File: config.mk
export PLATFORM = asap7
export DESIGN_NAME = instruction_fetch
export DESIGN_NICKNAME = d
export VERILOG_FILES = /design/src/rtl/instruction_fetch.sv
export SDC_FILE = /design/constraint.sdc
export NUM_CORES = 1
export LEC_CHECK = 0
export BUFFER_PORTS_ARGS = -buffer_cell BUFx2_ASAP7_75t_R
export CAP_MARGIN = 15
export CORE_UTILIZATION = 51
export CORNER = BC
export DETAILED_ROUTE_END_ITERATION = 10
export MAX_ROUTING_LAYER = M5
export PLACE_DENSITY = 0.89
export SETUP_SLACK_MARGIN = 10.0
export SLEW_MARGIN = 20
export SYNTH_ARGS = -nofsm -noshare
export SYNTH_HDL_FRONTEND = slang
export SYNTH_SLANG_ARGS = --single-unit
File: constraint.sdc
# times in ps, capacitances in fF
create_clock -name clk -period 315 [get_ports clk]
set_input_delay 15.75 -clock clk [delete_from_list [all_inputs] [get_ports clk]]
set_output_delay 15.75 -clock clk [all_outputs]
set_load 1 [all_outputs]
File: src/rtl/instruction_fetch.sv
// Instruction fetch stage: owns the PC, fetches over a req/ack handshake
// and holds the word for the decoder until it advances.
module instruction_fetch #(
  parameter logic [31:0] RESET_PC = 32'h0000_0000,
  parameter int          CNT_W    = 16
) (
  input  logic             clk,
  input  logic             rst_n,
  input  logic             advance,
  input  logic             pc_src,
  input  logic [15:0]      branch_off,
  output logic             imem_req,
  output logic [31:0]      imem_addr,
  input  logic             imem_ack,
  input  logic [31:0]      imem_rdata,
  output logic [31:0]      instruction,
  output logic             instr_valid,
  output logic [31:0]      pc,
  output logic [CNT_W-1:0] retired_cnt
);

  typedef enum logic [1:0] {
    IDLE  = 2'd0,
    FETCH = 2'd1,
    HOLD  = 2'd2
  } state_t;

  state_t state, state_nxt;

  logic [31:0] pc_rst;
  logic [31:0] br_add;
  logic [31:0] next_pc;
  logic        take_ack;
  logic        take_adv;

  assign pc_rst = {RESET_PC[31:2], 2'b00};

  // pc stays word aligned, so the sum never touches bits [1:0]
  assign br_add  = pc_src ? {{14{branch_off[15]}}, branch_off, 2'b00}
                          : 32'd0;
  assign next_pc = pc + 32'd4 + br_add;

  assign take_ack = (state == FETCH) && imem_ack;
  assign take_adv = (state == HOLD) && advance;

  always_ff @(posedge clk or negedge rst_n) begin
    if (!rst_n) state <= IDLE;
    else        state <= state_nxt;
  end

  always_comb begin
    state_nxt = state;
    unique case (state)
      IDLE:    state_nxt = FETCH;
      FETCH:   if (imem_ack) state_nxt = HOLD;
      HOLD:    if (advance)  state_nxt = FETCH;
      default: state_nxt = IDLE;
    endcase
  end

  always_comb begin
    imem_req    = 1'b0;
    instr_valid = 1'b0;
    unique case (state)
      FETCH:   imem_req    = 1'b1;
      HOLD:    instr_valid = 1'b1;
      default: ;
    endcase
  end

  assign imem_addr = pc;

  always_ff @(posedge clk or negedge rst_n) begin
    if (!rst_n) begin
      pc          <= pc_rst;
      instruction <= 32'd0;
      retired_cnt <= '0;
    end else begin
      if (take_ack)
        instruction <= imem_rdata;
      if (take_adv) begin
        pc          <= next_pc;
        retired_cnt <= retired_cnt + {{(CNT_W-1){1'b0}}, 1'b1};
      end
    end
  end

endmodule
==> results of run 1 <==
cells in the mapped netlist, types with 2 or more instances:
master and n:
NOR2x1 54, OAI21x1 18, AO221x1 2, AO32x1 3, OR3x1 24, OR3x2 2, AND5x1 6, AND2x2 50
MAJx2 4, AO21x1 110, AND4x1 17, BUFx2 76, OA21x2 11, DFFASRHQNx1 80, OR4x1 15, NOR3x1 2
AOI21x1 14, OR2x2 11, OAI22x1 2, INVx1 99, AOI221x1 2, OR5x1 7, AO33x2 3, AOI211x1 7
AND3x1 47, NAND2x1 49, XOR2x2 8, NAND3x1 4, AO211x2 2, AO22x1 2, OA22x2 2, OA211x2 16
XNOR2x2 47
critical path, delay by kind of cell, from the launching register on:
family,cells,cell delay [ps]
xor gates and xnor gates,1,10
buffers and inverters,1,9
DFF,1,47
and+or+nand+nor,8,220
worst paths after layout:
path / slack (ps) / cells after the start / to / startpoint
max: 15 / 10 / retired_cnt[15] / state[0]
min: 2 / 2 / retired_cnt[15] / rst_n
max reg2reg: 15 / 10 / retired_cnt[15] / state[0]
max in group asynchronous: 239 / 3 / imem_addr[21] / rst_n
min reg2reg: 43 / 2 / retired_cnt[15] / retired_cnt[15]
min in group clk: 4 / 4 / imem_addr[2] / branch_off[0]
through the flow:
stage	total power [mW]	worst slack [ps]	std cells	utilization, %	instance area (um2)
final	2.67	14.7	1192	64.7	120
after global routing	2.76	10.8	1192	64.7	120
after CTS	2.63	10.8	1182	64.2	119
after detailed placement	2.36	2.54	1096	60.5	113
after global placement	2.35	9.16	1096	60.5	113
after floorplan	2.02	3.68	886	-	101
per-layer routing:
metal | vias to the layer above | wire length, um | part of all wire (%) | global-route usage [%]
M7 | - | 0 | 0 | -
M6 | 0 | 0 | 0 | -
M5 | 0 | 70 | 3.0 | 2.38
M4 | 71 | 305 | 13 | 2.67
M3 | 621 | 1160 | 49 | 23.3
M2 | 4544 | 824 | 35 | 25.9
M1 | 3156 | - | - | -
flip-flops by register name, indices dropped and copies added (netlist names):
register     flops
instruction     32
imem_addr       30
state            2
retired_cnt     16
area by class of cell:
class / count / area, um2 / share of cell area [%]
inverters: 100 / 4.39 / 3.65
clock buffers: 11 / 1.33 / 1.10
multi-input cells: 545 / 56.9 / 47.4
flip-flops and latches: 80 / 30.3 / 25.2
clock inverters: 4 / 0.335 / 0.279
repair buffers: 268 / 20.3 / 16.9
well taps: 100 / 2.92 / 2.43
tie cells: 84 / 3.67 / 3.06
power groups by stage:
stage	clock network, mW	registers [mW]	logic (mW)
2_1_floorplan	0	0.720	1.30
3_3_place_gp	0	0.789	1.56
3_5_place_dp	0	0.794	1.57
4_1_cts	0.256	0.782	1.60
5_1_grt	0.270	0.798	1.69
6_report	0.255	0.788	1.63
logic make-up after synthesis:
logic type                 after synthesis  synth area share [%]
AOI/OAI and AO/OA                      196                  21.2
xor gates and xnor gates                56                  9.24
adders and majority gates                5                 0.749
buffers and inverters                  177                  10.3
DFF                                     80                  31.2
other                                    2                0.0899
and+or+nand+nor                        288                  27.2
what timing repair did:
| action | CTS | global route |
|---|---|---|
| hold buffers | 70 | 3 |
| pin swaps | 3 | 4 |
| resized for setup | 0 | 2 |
| setup buffers | 1 | 7 |
| endpoints found under the setup margin | 2 | 7 |
| endpoints found under the hold margin | 43 | 3 |
| cloned | 0 | 0 |
==> impl_results.md, run 1 <==
* Outcome: finished, final reports clean
* Sequential element share of the synthesized area at between 30% and 40%
* Sequential Power Share at roughly 30%
* Number of I/O port buffers at about 160
* Placed wire-length estimate at 1640 um
* Fin crit period at between 300 and 400 ps
* Psw at 1.11 mW
* Final ANT Viol Nets at 0
* Synth async-reset ratio at between 90% and 100%
* #FFs+latches synth at 80
* Slowest Stage Delay on Critical Path at between 40 and 50 ps
* H-tree depth at 3
* First-pass GRT wire length at about 3700 um
* Startpoint Class: flip-flop
* Clock Path Buffers at 2
* Setup Total Neg Slack at 0 ps
* Maxcap violations at 0
* Crit end category: flip-flop
* First-pass DRT Iterations at 5
* Vias in the first global route at around 7600
* Total grt overflow at 0
* Vias at about 8400
* Yosys warns at 1
* Final setup viols at 0
* Largest area contributor in the netlist: DFFASRHQNx1
* Cell Pwr Density at 22200 nW/um2
* Root Buffer: BUFx4
* WS Path Type: reg2reg
* GPL Wtd Cong at 0.629
* Mapped cell area at between 90 and 100 um2
* WL per Instance at just under 2 um
* Final hold violation count at 0
* Syn Inst Count at between 800 and 900
* Die area at about 250 um2
* Sw Share at 41.5%
* DR DRC count at 0
* Area share of the largest cell type after synthesis at between 30% and 40%
* Std-Cell Rows at 50
* Core area at about 190 um2
* Final wirelength at around 2400 um
* Hold slack at approximately 2.3 ps
* ANT cells at 0
* Final Cycle Share at 95.3%
* Total track usage at between 10% and 20%
* Clock network power share at 9.5%
* Int Power at approximately 1.6 mW
* Net count, final at around 1100
* Worst Tran Pin Value at 169 ps
* Slew Limit Headroom at roughly 47%
* CP required at between 300 and 400 ps
* VDD IR-drop max at roughly 5.5 mV
* IO Pins at 167
* Post-synth cell types at 41
* Clk sink count at 80
* Pleak at around 69 nW
* Hold Path Class: in2async
* Most common flop cell mapped by yosys: DFFASRHQNx1
* TritonCTS Buffers at 9
* Clock-pin slew on the worst setup and hold paths at between 15 and 20 ps
* Commonest non-fill, non-tap cell in the layout: BUFx2
* Dominant cells by area after synthesis: DFFASRHQNx1 31%, AO21x1 9.9%, XNOR2x2 7.7%
* CTS tree: done
* Crit-path cells: INVx2, OR3x2, OR5x1, OR3x1, OR3x2, OR3x2, OR3x1, OR2x2, OR3x1, XNOR2x1
* Drt via density at 7.04
* RSZ-0062 raised after global routing: no
* FILL cells at 939
* Layout cell share with drive strength beyond 1 at slightly above 40%
* Clock Latency Late Sink at a little under 50 ps
* Worst-path maximum fanout at 4
* Initial core utilization at a little over half
* Pin count of the biggest net entering global routing at 47
* Combinational share of power at between 60 and 70%
* Max Clock Skew at around 4.3 ps
* Slew Viols, Final at 0
* Most frequent cells in the layout: 235 x BUFx2, 109 x AO21x1, 99 x INVx1
* Area growth syn-to-layout at 23.5%
* Die Y-Extent at between 15 and 20 um
* DIE WIDTH at roughly 16 um
* Fmax achieved at about 3300 MHz
* Avg Cell Area, Syn at between 0.1 and 0.15 um2
* CP max-delay cell: DFFASRHQNx1
* CP Data Arrival Time at around 340 ps
* Iter 0 DRT Violations at 219
Note: power is estimated with default switching activity, not from simulation.
==> run 2, diff against run 1 <==
--- a/config.mk
+++ b/config.mk
@@ -7,6 +7,7 @@
 export LEC_CHECK = 0
 export BUFFER_PORTS_ARGS = -buffer_cell BUFx2_ASAP7_75t_R
 export CAP_MARGIN = 15
+export CORE_ASPECT_RATIO = 0.8
 export CORE_UTILIZATION = 51
 export CORNER = BC
 export DETAILED_ROUTE_END_ITERATION = 10
==> run 2 against run 1 <==
Net effect:
- sequential share of layout area is 0.47 points lower
- clock power hardly changed
- register-to-register slack better by 3 ps
- largest power group unchanged
==> impl_results.md, run 2 (synthesis results as in run 1) <==
* Placed wire-length estimate at 1670 um
* Worst reg2reg path depth at 10
* Clock-pin slew on the worst setup and hold paths at ~22 ps
* Drt via density at 6.98
* Area growth syn-to-layout at 25.8%
* Max reg flops at 32
* ANT cells at 0
* R2r endpoint: retired_cnt[15]
* CTS tree: done
* Combinational share of power at between 60% and 70%
* Int Power at about 1.6 mW
* Routed wl M3 at between 1000 and 1500 um
* Final hold violation count at 0
* Max Clock Skew at roughly 4.1 ps
* Largest reg by FF count: instruction
* Crit path launch: state[0]
* First-pass GRT wire length at between 3000 and 4000 um
* IO Pins at around 170
* Core area at roughly 190 um2
* Clock Latency Late Sink at a little over 50 ps
* Vias in the first global route at between 7000 and 8000
* Slew Viols, Final at 0
* Die area at roughly 250 um2
* H-tree depth at 3
* VDD IR-drop max at 7.74 mV
* Clk sink count at 80
* Std-Cell Rows at between 40 and 50
* Worst-path maximum fanout at 4
* FILL cells at 877
* Placed Cells at between 1000 and 1500
* Net count, final at ~1200
* WS Path Type: reg2reg
* Hold Path Class: in2reg
* Total track usage at about 15%
* Wl on M2 at 843 um
* Outcome: finished, final reports clean
* GPL Wtd Cong at approximately 0.64
* DR DRC count at 0
* Commonest non-fill, non-tap cell in the layout: BUFx2
* Reg2reg start: state[0]
* Final wirelength at approximately 2400 um
* DIE WIDTH at approximately 17 um
* Final setup viols at 0
* First-pass DRT Iterations at 4
* Final cell count without fillers at between 1000 and 1500
* Total grt overflow at 0
* R2r setup slk at between 15 and 20 ps
* Clock Path Buffers at 2
* Final WS setup at about 17 ps
* Die Y-Extent at around 14 um
* Sequential Power Share at 28.7%
* Fin crit period at around 300 ps
* Setup slack at placement at 13.0 ps
* CP Data Arrival Time at roughly 330 ps
* Psw at 1.15 mW
* Maxcap violations at 0
* Pin count of the biggest net entering global routing at 45
* Layout cell share with drive strength beyond 1 at a little over two fifths
* Multi-input gate area at ~57 um2
* Fmax achieved at around 3400 MHz
* Final Cycle Share at a little over nine tenths
* Initial core utilization at a little over half
* Setup Total Neg Slack at 0 ps
* Slew Limit Headroom at a little over half
* Iter 0 DRT Violations at 215
* Worst Tran Pin Value at between 150 and 200 ps
* RSZ-0062 raised after global routing: no
* Root Buffer: BUFx4
* Clock network power share at under 10%
* Pleak at between 60 and 70 nW
* Cell Pwr Density at ~22000 nW/um2
* Crit end category: flip-flop
* CP required at roughly 350 ps
* M4 routed WL at 313 um
* Vias at 8449
* Sw Share at a little over two fifths
* WL per Instance at roughly 2.0 um
* Startpoint Class: flip-flop
* Sequential cell area at 30.3 um2
* TritonCTS Buffers at 9
* Number of I/O port buffers at ~160
* CP endpoint: retired_cnt[15]
* Most frequent cells in the layout: 262 x BUFx2, 109 x AO21x1, 99 x INVx1
* Final ANT Viol Nets at 0
[run 2: cell count changes in the layout (fill, tap and decap cells not counted), sizes merged]
| cell | delta |
|---|---|
| CKINVDC | +3 |
| BUF | +26 |
[run 2: final cells by class]
type	count	share of cell area, %
Tap cell	90	2.14
Clock buffer	9	0.750
Inverter	100	3.58
Timing Repair Buffer	296	18.2
Multi-Input combinational cell	545	46.5
Tie cell	84	3.00
Sequential cell	80	24.8
Clock inverter	7	1.07
[run 2: power groups by stage]
stage          clock, mW  combinational, mW  sequential, mW
5_1_grt            0.266               1.77           0.798
2_1_floorplan          0               1.30           0.720
6_report           0.254               1.70           0.787
4_1_cts            0.256               1.68           0.782
3_5_place_dp           0               1.58           0.792
3_3_place_gp           0               1.57           0.788
[run 2: critical path, stage by stage (launching register included)]
cell and delay [ps]:
DFFASRHQNx1 48, INVx2 9, OR3x2 25, OR5x1 32, OR3x1 26, OR3x1 29
OR3x2 31, OR3x1 26, OR2x2 22, OR3x1 26, XNOR2x1 10
[run 2: how the worst min path moves through the flow]
stage / from / end / slack, ps / cells after the start
after CTS: imem_rdata[17] / instruction[17] / 0.06 / 4
after floorplan: rst_n / imem_addr[10] / -1 / 0
after detailed placement: imem_rdata[7] / instruction[7] / 31 / 2
after global routing: imem_rdata[0] / instruction[0] / 0.09 / 4
final: branch_off[0] / imem_addr[2] / 2 / 4
after global placement: imem_rdata[10] / instruction[10] / 31 / 2
[run 2: metal layers]
| metal | part of all wire (%) | up-vias | track usage (%) |
|---|---|---|---|
| M7 | 0 | - | - |
| M6 | 0 | 0 | - |
| M5 | 3.1 | 0 | 2.44 |
| M4 | 13 | 105 | 2.89 |
| M3 | 48 | 677 | 22.2 |
| M2 | 35 | 4456 | 27.7 |
| M1 | - | 3211 | - |
[run 2: timing repair]
| item | in CTS | in global routing |
|---|---|---|
| hold buffers | 96 | 4 |
| hold endpoints to repair | 72 | 4 |
| gates resized for setup | 0 | 1 |
| setup buffers | 0 | 3 |
| setup endpoints to repair | 0 | 5 |
[run 2: metrics by stage]
stage	area, um2	power, mW	util (%)	hold WS (ps)
after CTS	122	2.71	65.2	0.0562
after global routing	122	2.83	65.5	0.0861
after floorplan	101	2.02	-	-1.15
after detailed placement	113	2.37	60.3	30.6
after global placement	113	2.36	60.3	30.5
final	122	2.74	65.5	2.08
==> run 3, diff against run 2 <==
--- a/config.mk
+++ b/config.mk
@@ -13,6 +13,7 @@
 export DETAILED_ROUTE_END_ITERATION = 10
 export MAX_ROUTING_LAYER = M5
 export PLACE_DENSITY = 0.89
+export REMOVE_ABC_BUFFERS = 1
 export SETUP_SLACK_MARGIN = 10.0
 export SLEW_MARGIN = 20
 export SYNTH_ARGS = -nofsm -noshare
==> run 3 against run 2 <==
Net effect:
- die area unchanged
- global-route usage decreased by 0.17 points
- via count decreased by 0.82%
- final area decreased by 0.25%
- clock-buffer cell count unchanged
- sequential cell count unchanged
- sequential share of layout area increased by 0.062 points
- clock power about the same
- critical endpoint unchanged
- largest cell class unchanged
- largest power group unchanged
==> impl_results.md, run 3 (synthesis results as in run 1) <==
* Vias in the first global route at between 7000 and 8000
* Largest reg by FF count: instruction
* Iter 0 DRT Violations at around 330
* Commonest non-fill, non-tap cell in the layout: BUFx2
* Sequential cell area at about 30 um2
* VDD IR-drop max at between 7 and 8 mV
* GR M3 Demand/Resource at between 20% and 30%
* Final Cycle Share at a little over nine tenths
* Hold slack at 2.53 ps
* Clock Latency Late Sink at approximately 50 ps
* GRT M4 Usage at between 2 and 2.5%
* ANT cells at 0
* H-tree depth at 3
* Fmax achieved at approximately 3400 MHz
* Final ANT Viol Nets at 0
* Final wirelength at around 2400 um
* RSZ-0062 raised after global routing: yes
* Die area at 250 um2
* Drt via density at just under 7
* Fin crit period at 298 ps
* Area growth syn-to-layout at 25.5%
* Worst reg2reg path depth at 10
* Total grt overflow at 0
* Final hold violation count at 0
* M2 usage at between 20 and 30%
* Hold depth at 4
* First-pass GRT wire length at between 3000 and 4000 um
* Crit end category: flip-flop
* Layout cell share with drive strength beyond 1 at a little over two fifths
* Placed wire-length estimate at 1670 um
* Hold wc startpoint: imem_rdata[27]
* Number of I/O port buffers at approximately 160
* Reg2reg start: state[0]
* Placed Cells at between 1000 and 1500
* Die Y-Extent at around 14 um
* Max reg flops at 32
* Max Clock Skew at between 4 and 5 ps
* Setup slack at placement at between 2 and 2.5 ps
* Worst-path maximum fanout at 4
* Final cell count without fillers at roughly 1200
* DIE WIDTH at roughly 17 um
* Root Buffer: BUFx4
* Total track usage at 14.5%
* WS Path Type: reg2reg
* Initial core utilization at 52.1%
* CP Data Arrival Time at roughly 340 ps
* Pin count of the biggest net entering global routing at 42
* WL per Instance at just under 2 um
* Clock-pin slew on the worst setup and hold paths at between 20 and 25 ps
* Hold Path Class: in2reg
* TritonCTS Buffers at 9
* Slew Viols, Final at 0
* R2r setup slk at about 17 ps
* Final WS setup at 16.8 ps
* Worst Hold End: instruction[27]
* Core area at between 150 and 200 um2
* Cell Pwr Density at approximately 22000 nW/um2
* Net count, final at 1166
* Clk sink count at 80
* CP required at 352 ps
* Vias at about 8400
* Startpoint Class: flip-flop
* Most frequent cells in the layout: 260 x BUFx2, 109 x AO21x1, 99 x INVx1
* FILL cells at about 940
* Pleak at 69.5 nW
* GPL Wtd Cong at 0.635
* Slew Limit Headroom at a little under two thirds
* Outcome: finished, final reports clean
* CTS tree: done
* IO Pins at 167
* Multi-input gate area at 56.9 um2
* Final setup viols at 0
* DR DRC count at 0
* Clock Path Buffers at 2
* Worst Tran Pin Value at around 120 ps
* Maxcap violations at 0
* Top Usage Layer GRT: M2
* First-pass DRT Iterations at 4
* Std-Cell Rows at between 40 and 50
* R2r endpoint: retired_cnt[15]
## run 3: cell types whose count changed in the layout (fill, tap and decap cells not counted), sizes merged
cell and change:
BUF -4
## run 3: repair_timing
action,4_1_cts,5_1_grt
setup endpoints to repair,2,3
setup buffers,1,0
endpoints found under the hold margin,66,2
pin swaps,1,1
hold buffers,96,2
resized for setup,0,1
## run 3: routing by layer
metal | wire length (um) | part of all wire [%]
M4 | 296 | 13
M6 | 0 | 0
M5 | 57 | 2.4
M2 | 878 | 37
M3 | 1120 | 48
M7 | 0 | 0
## run 3: worst max-delay path by stage
stage                            to  slack, ps  startpoint  cells after the start
floorplan           retired_cnt[15]        -41    state[0]                     10
global placement      imem_addr[31]          6      pc_src                     12
detailed placement    imem_addr[31]          2      pc_src                     12
CTS                 retired_cnt[15]         12    state[0]                     10
global route        retired_cnt[15]          9    state[0]                     10
finish              retired_cnt[15]         17    state[0]                     10
## run 3: area by class of cell
cell class,count,area share [%]
tap,90,2.15
tie,84,3.01
multi-input combinational,545,46.6
timing repair buffer,292,17.9
clock inverter,7,1.13
sequential,80,24.8
clock buffer,9,0.752
inverter,100,3.59
## run 3: per-stage QoR
step | cell area [um2] | total power, mW | util (%) | TNS [ps]
after floorplan | 95.3 | 1.93 | - | -109
after global placement | 113 | 2.35 | 60.2 | 0
after detailed placement | 113 | 2.37 | 60.2 | 0
after CTS | 122 | 2.70 | 65.3 | 0
after global routing | 122 | 2.82 | 65.3 | 0
final | 122 | 2.72 | 65.3 | 0
## run 3: power breakdown
group	internal (mW)	switching, mW
clock	0.0884	0.168
combinational	0.906	0.778
sequential	0.586	0.194
## run 3: critical path: stages, from the launching register on
cell	delay [ps]
DFFASRHQNx1	48
INVx2	9
OR3x2	25
OR5x1	39
OR3x1	26
OR3x1	24
OR3x2	30
OR3x1	26
OR2x2	22
OR3x1	26
XNOR2x1	10
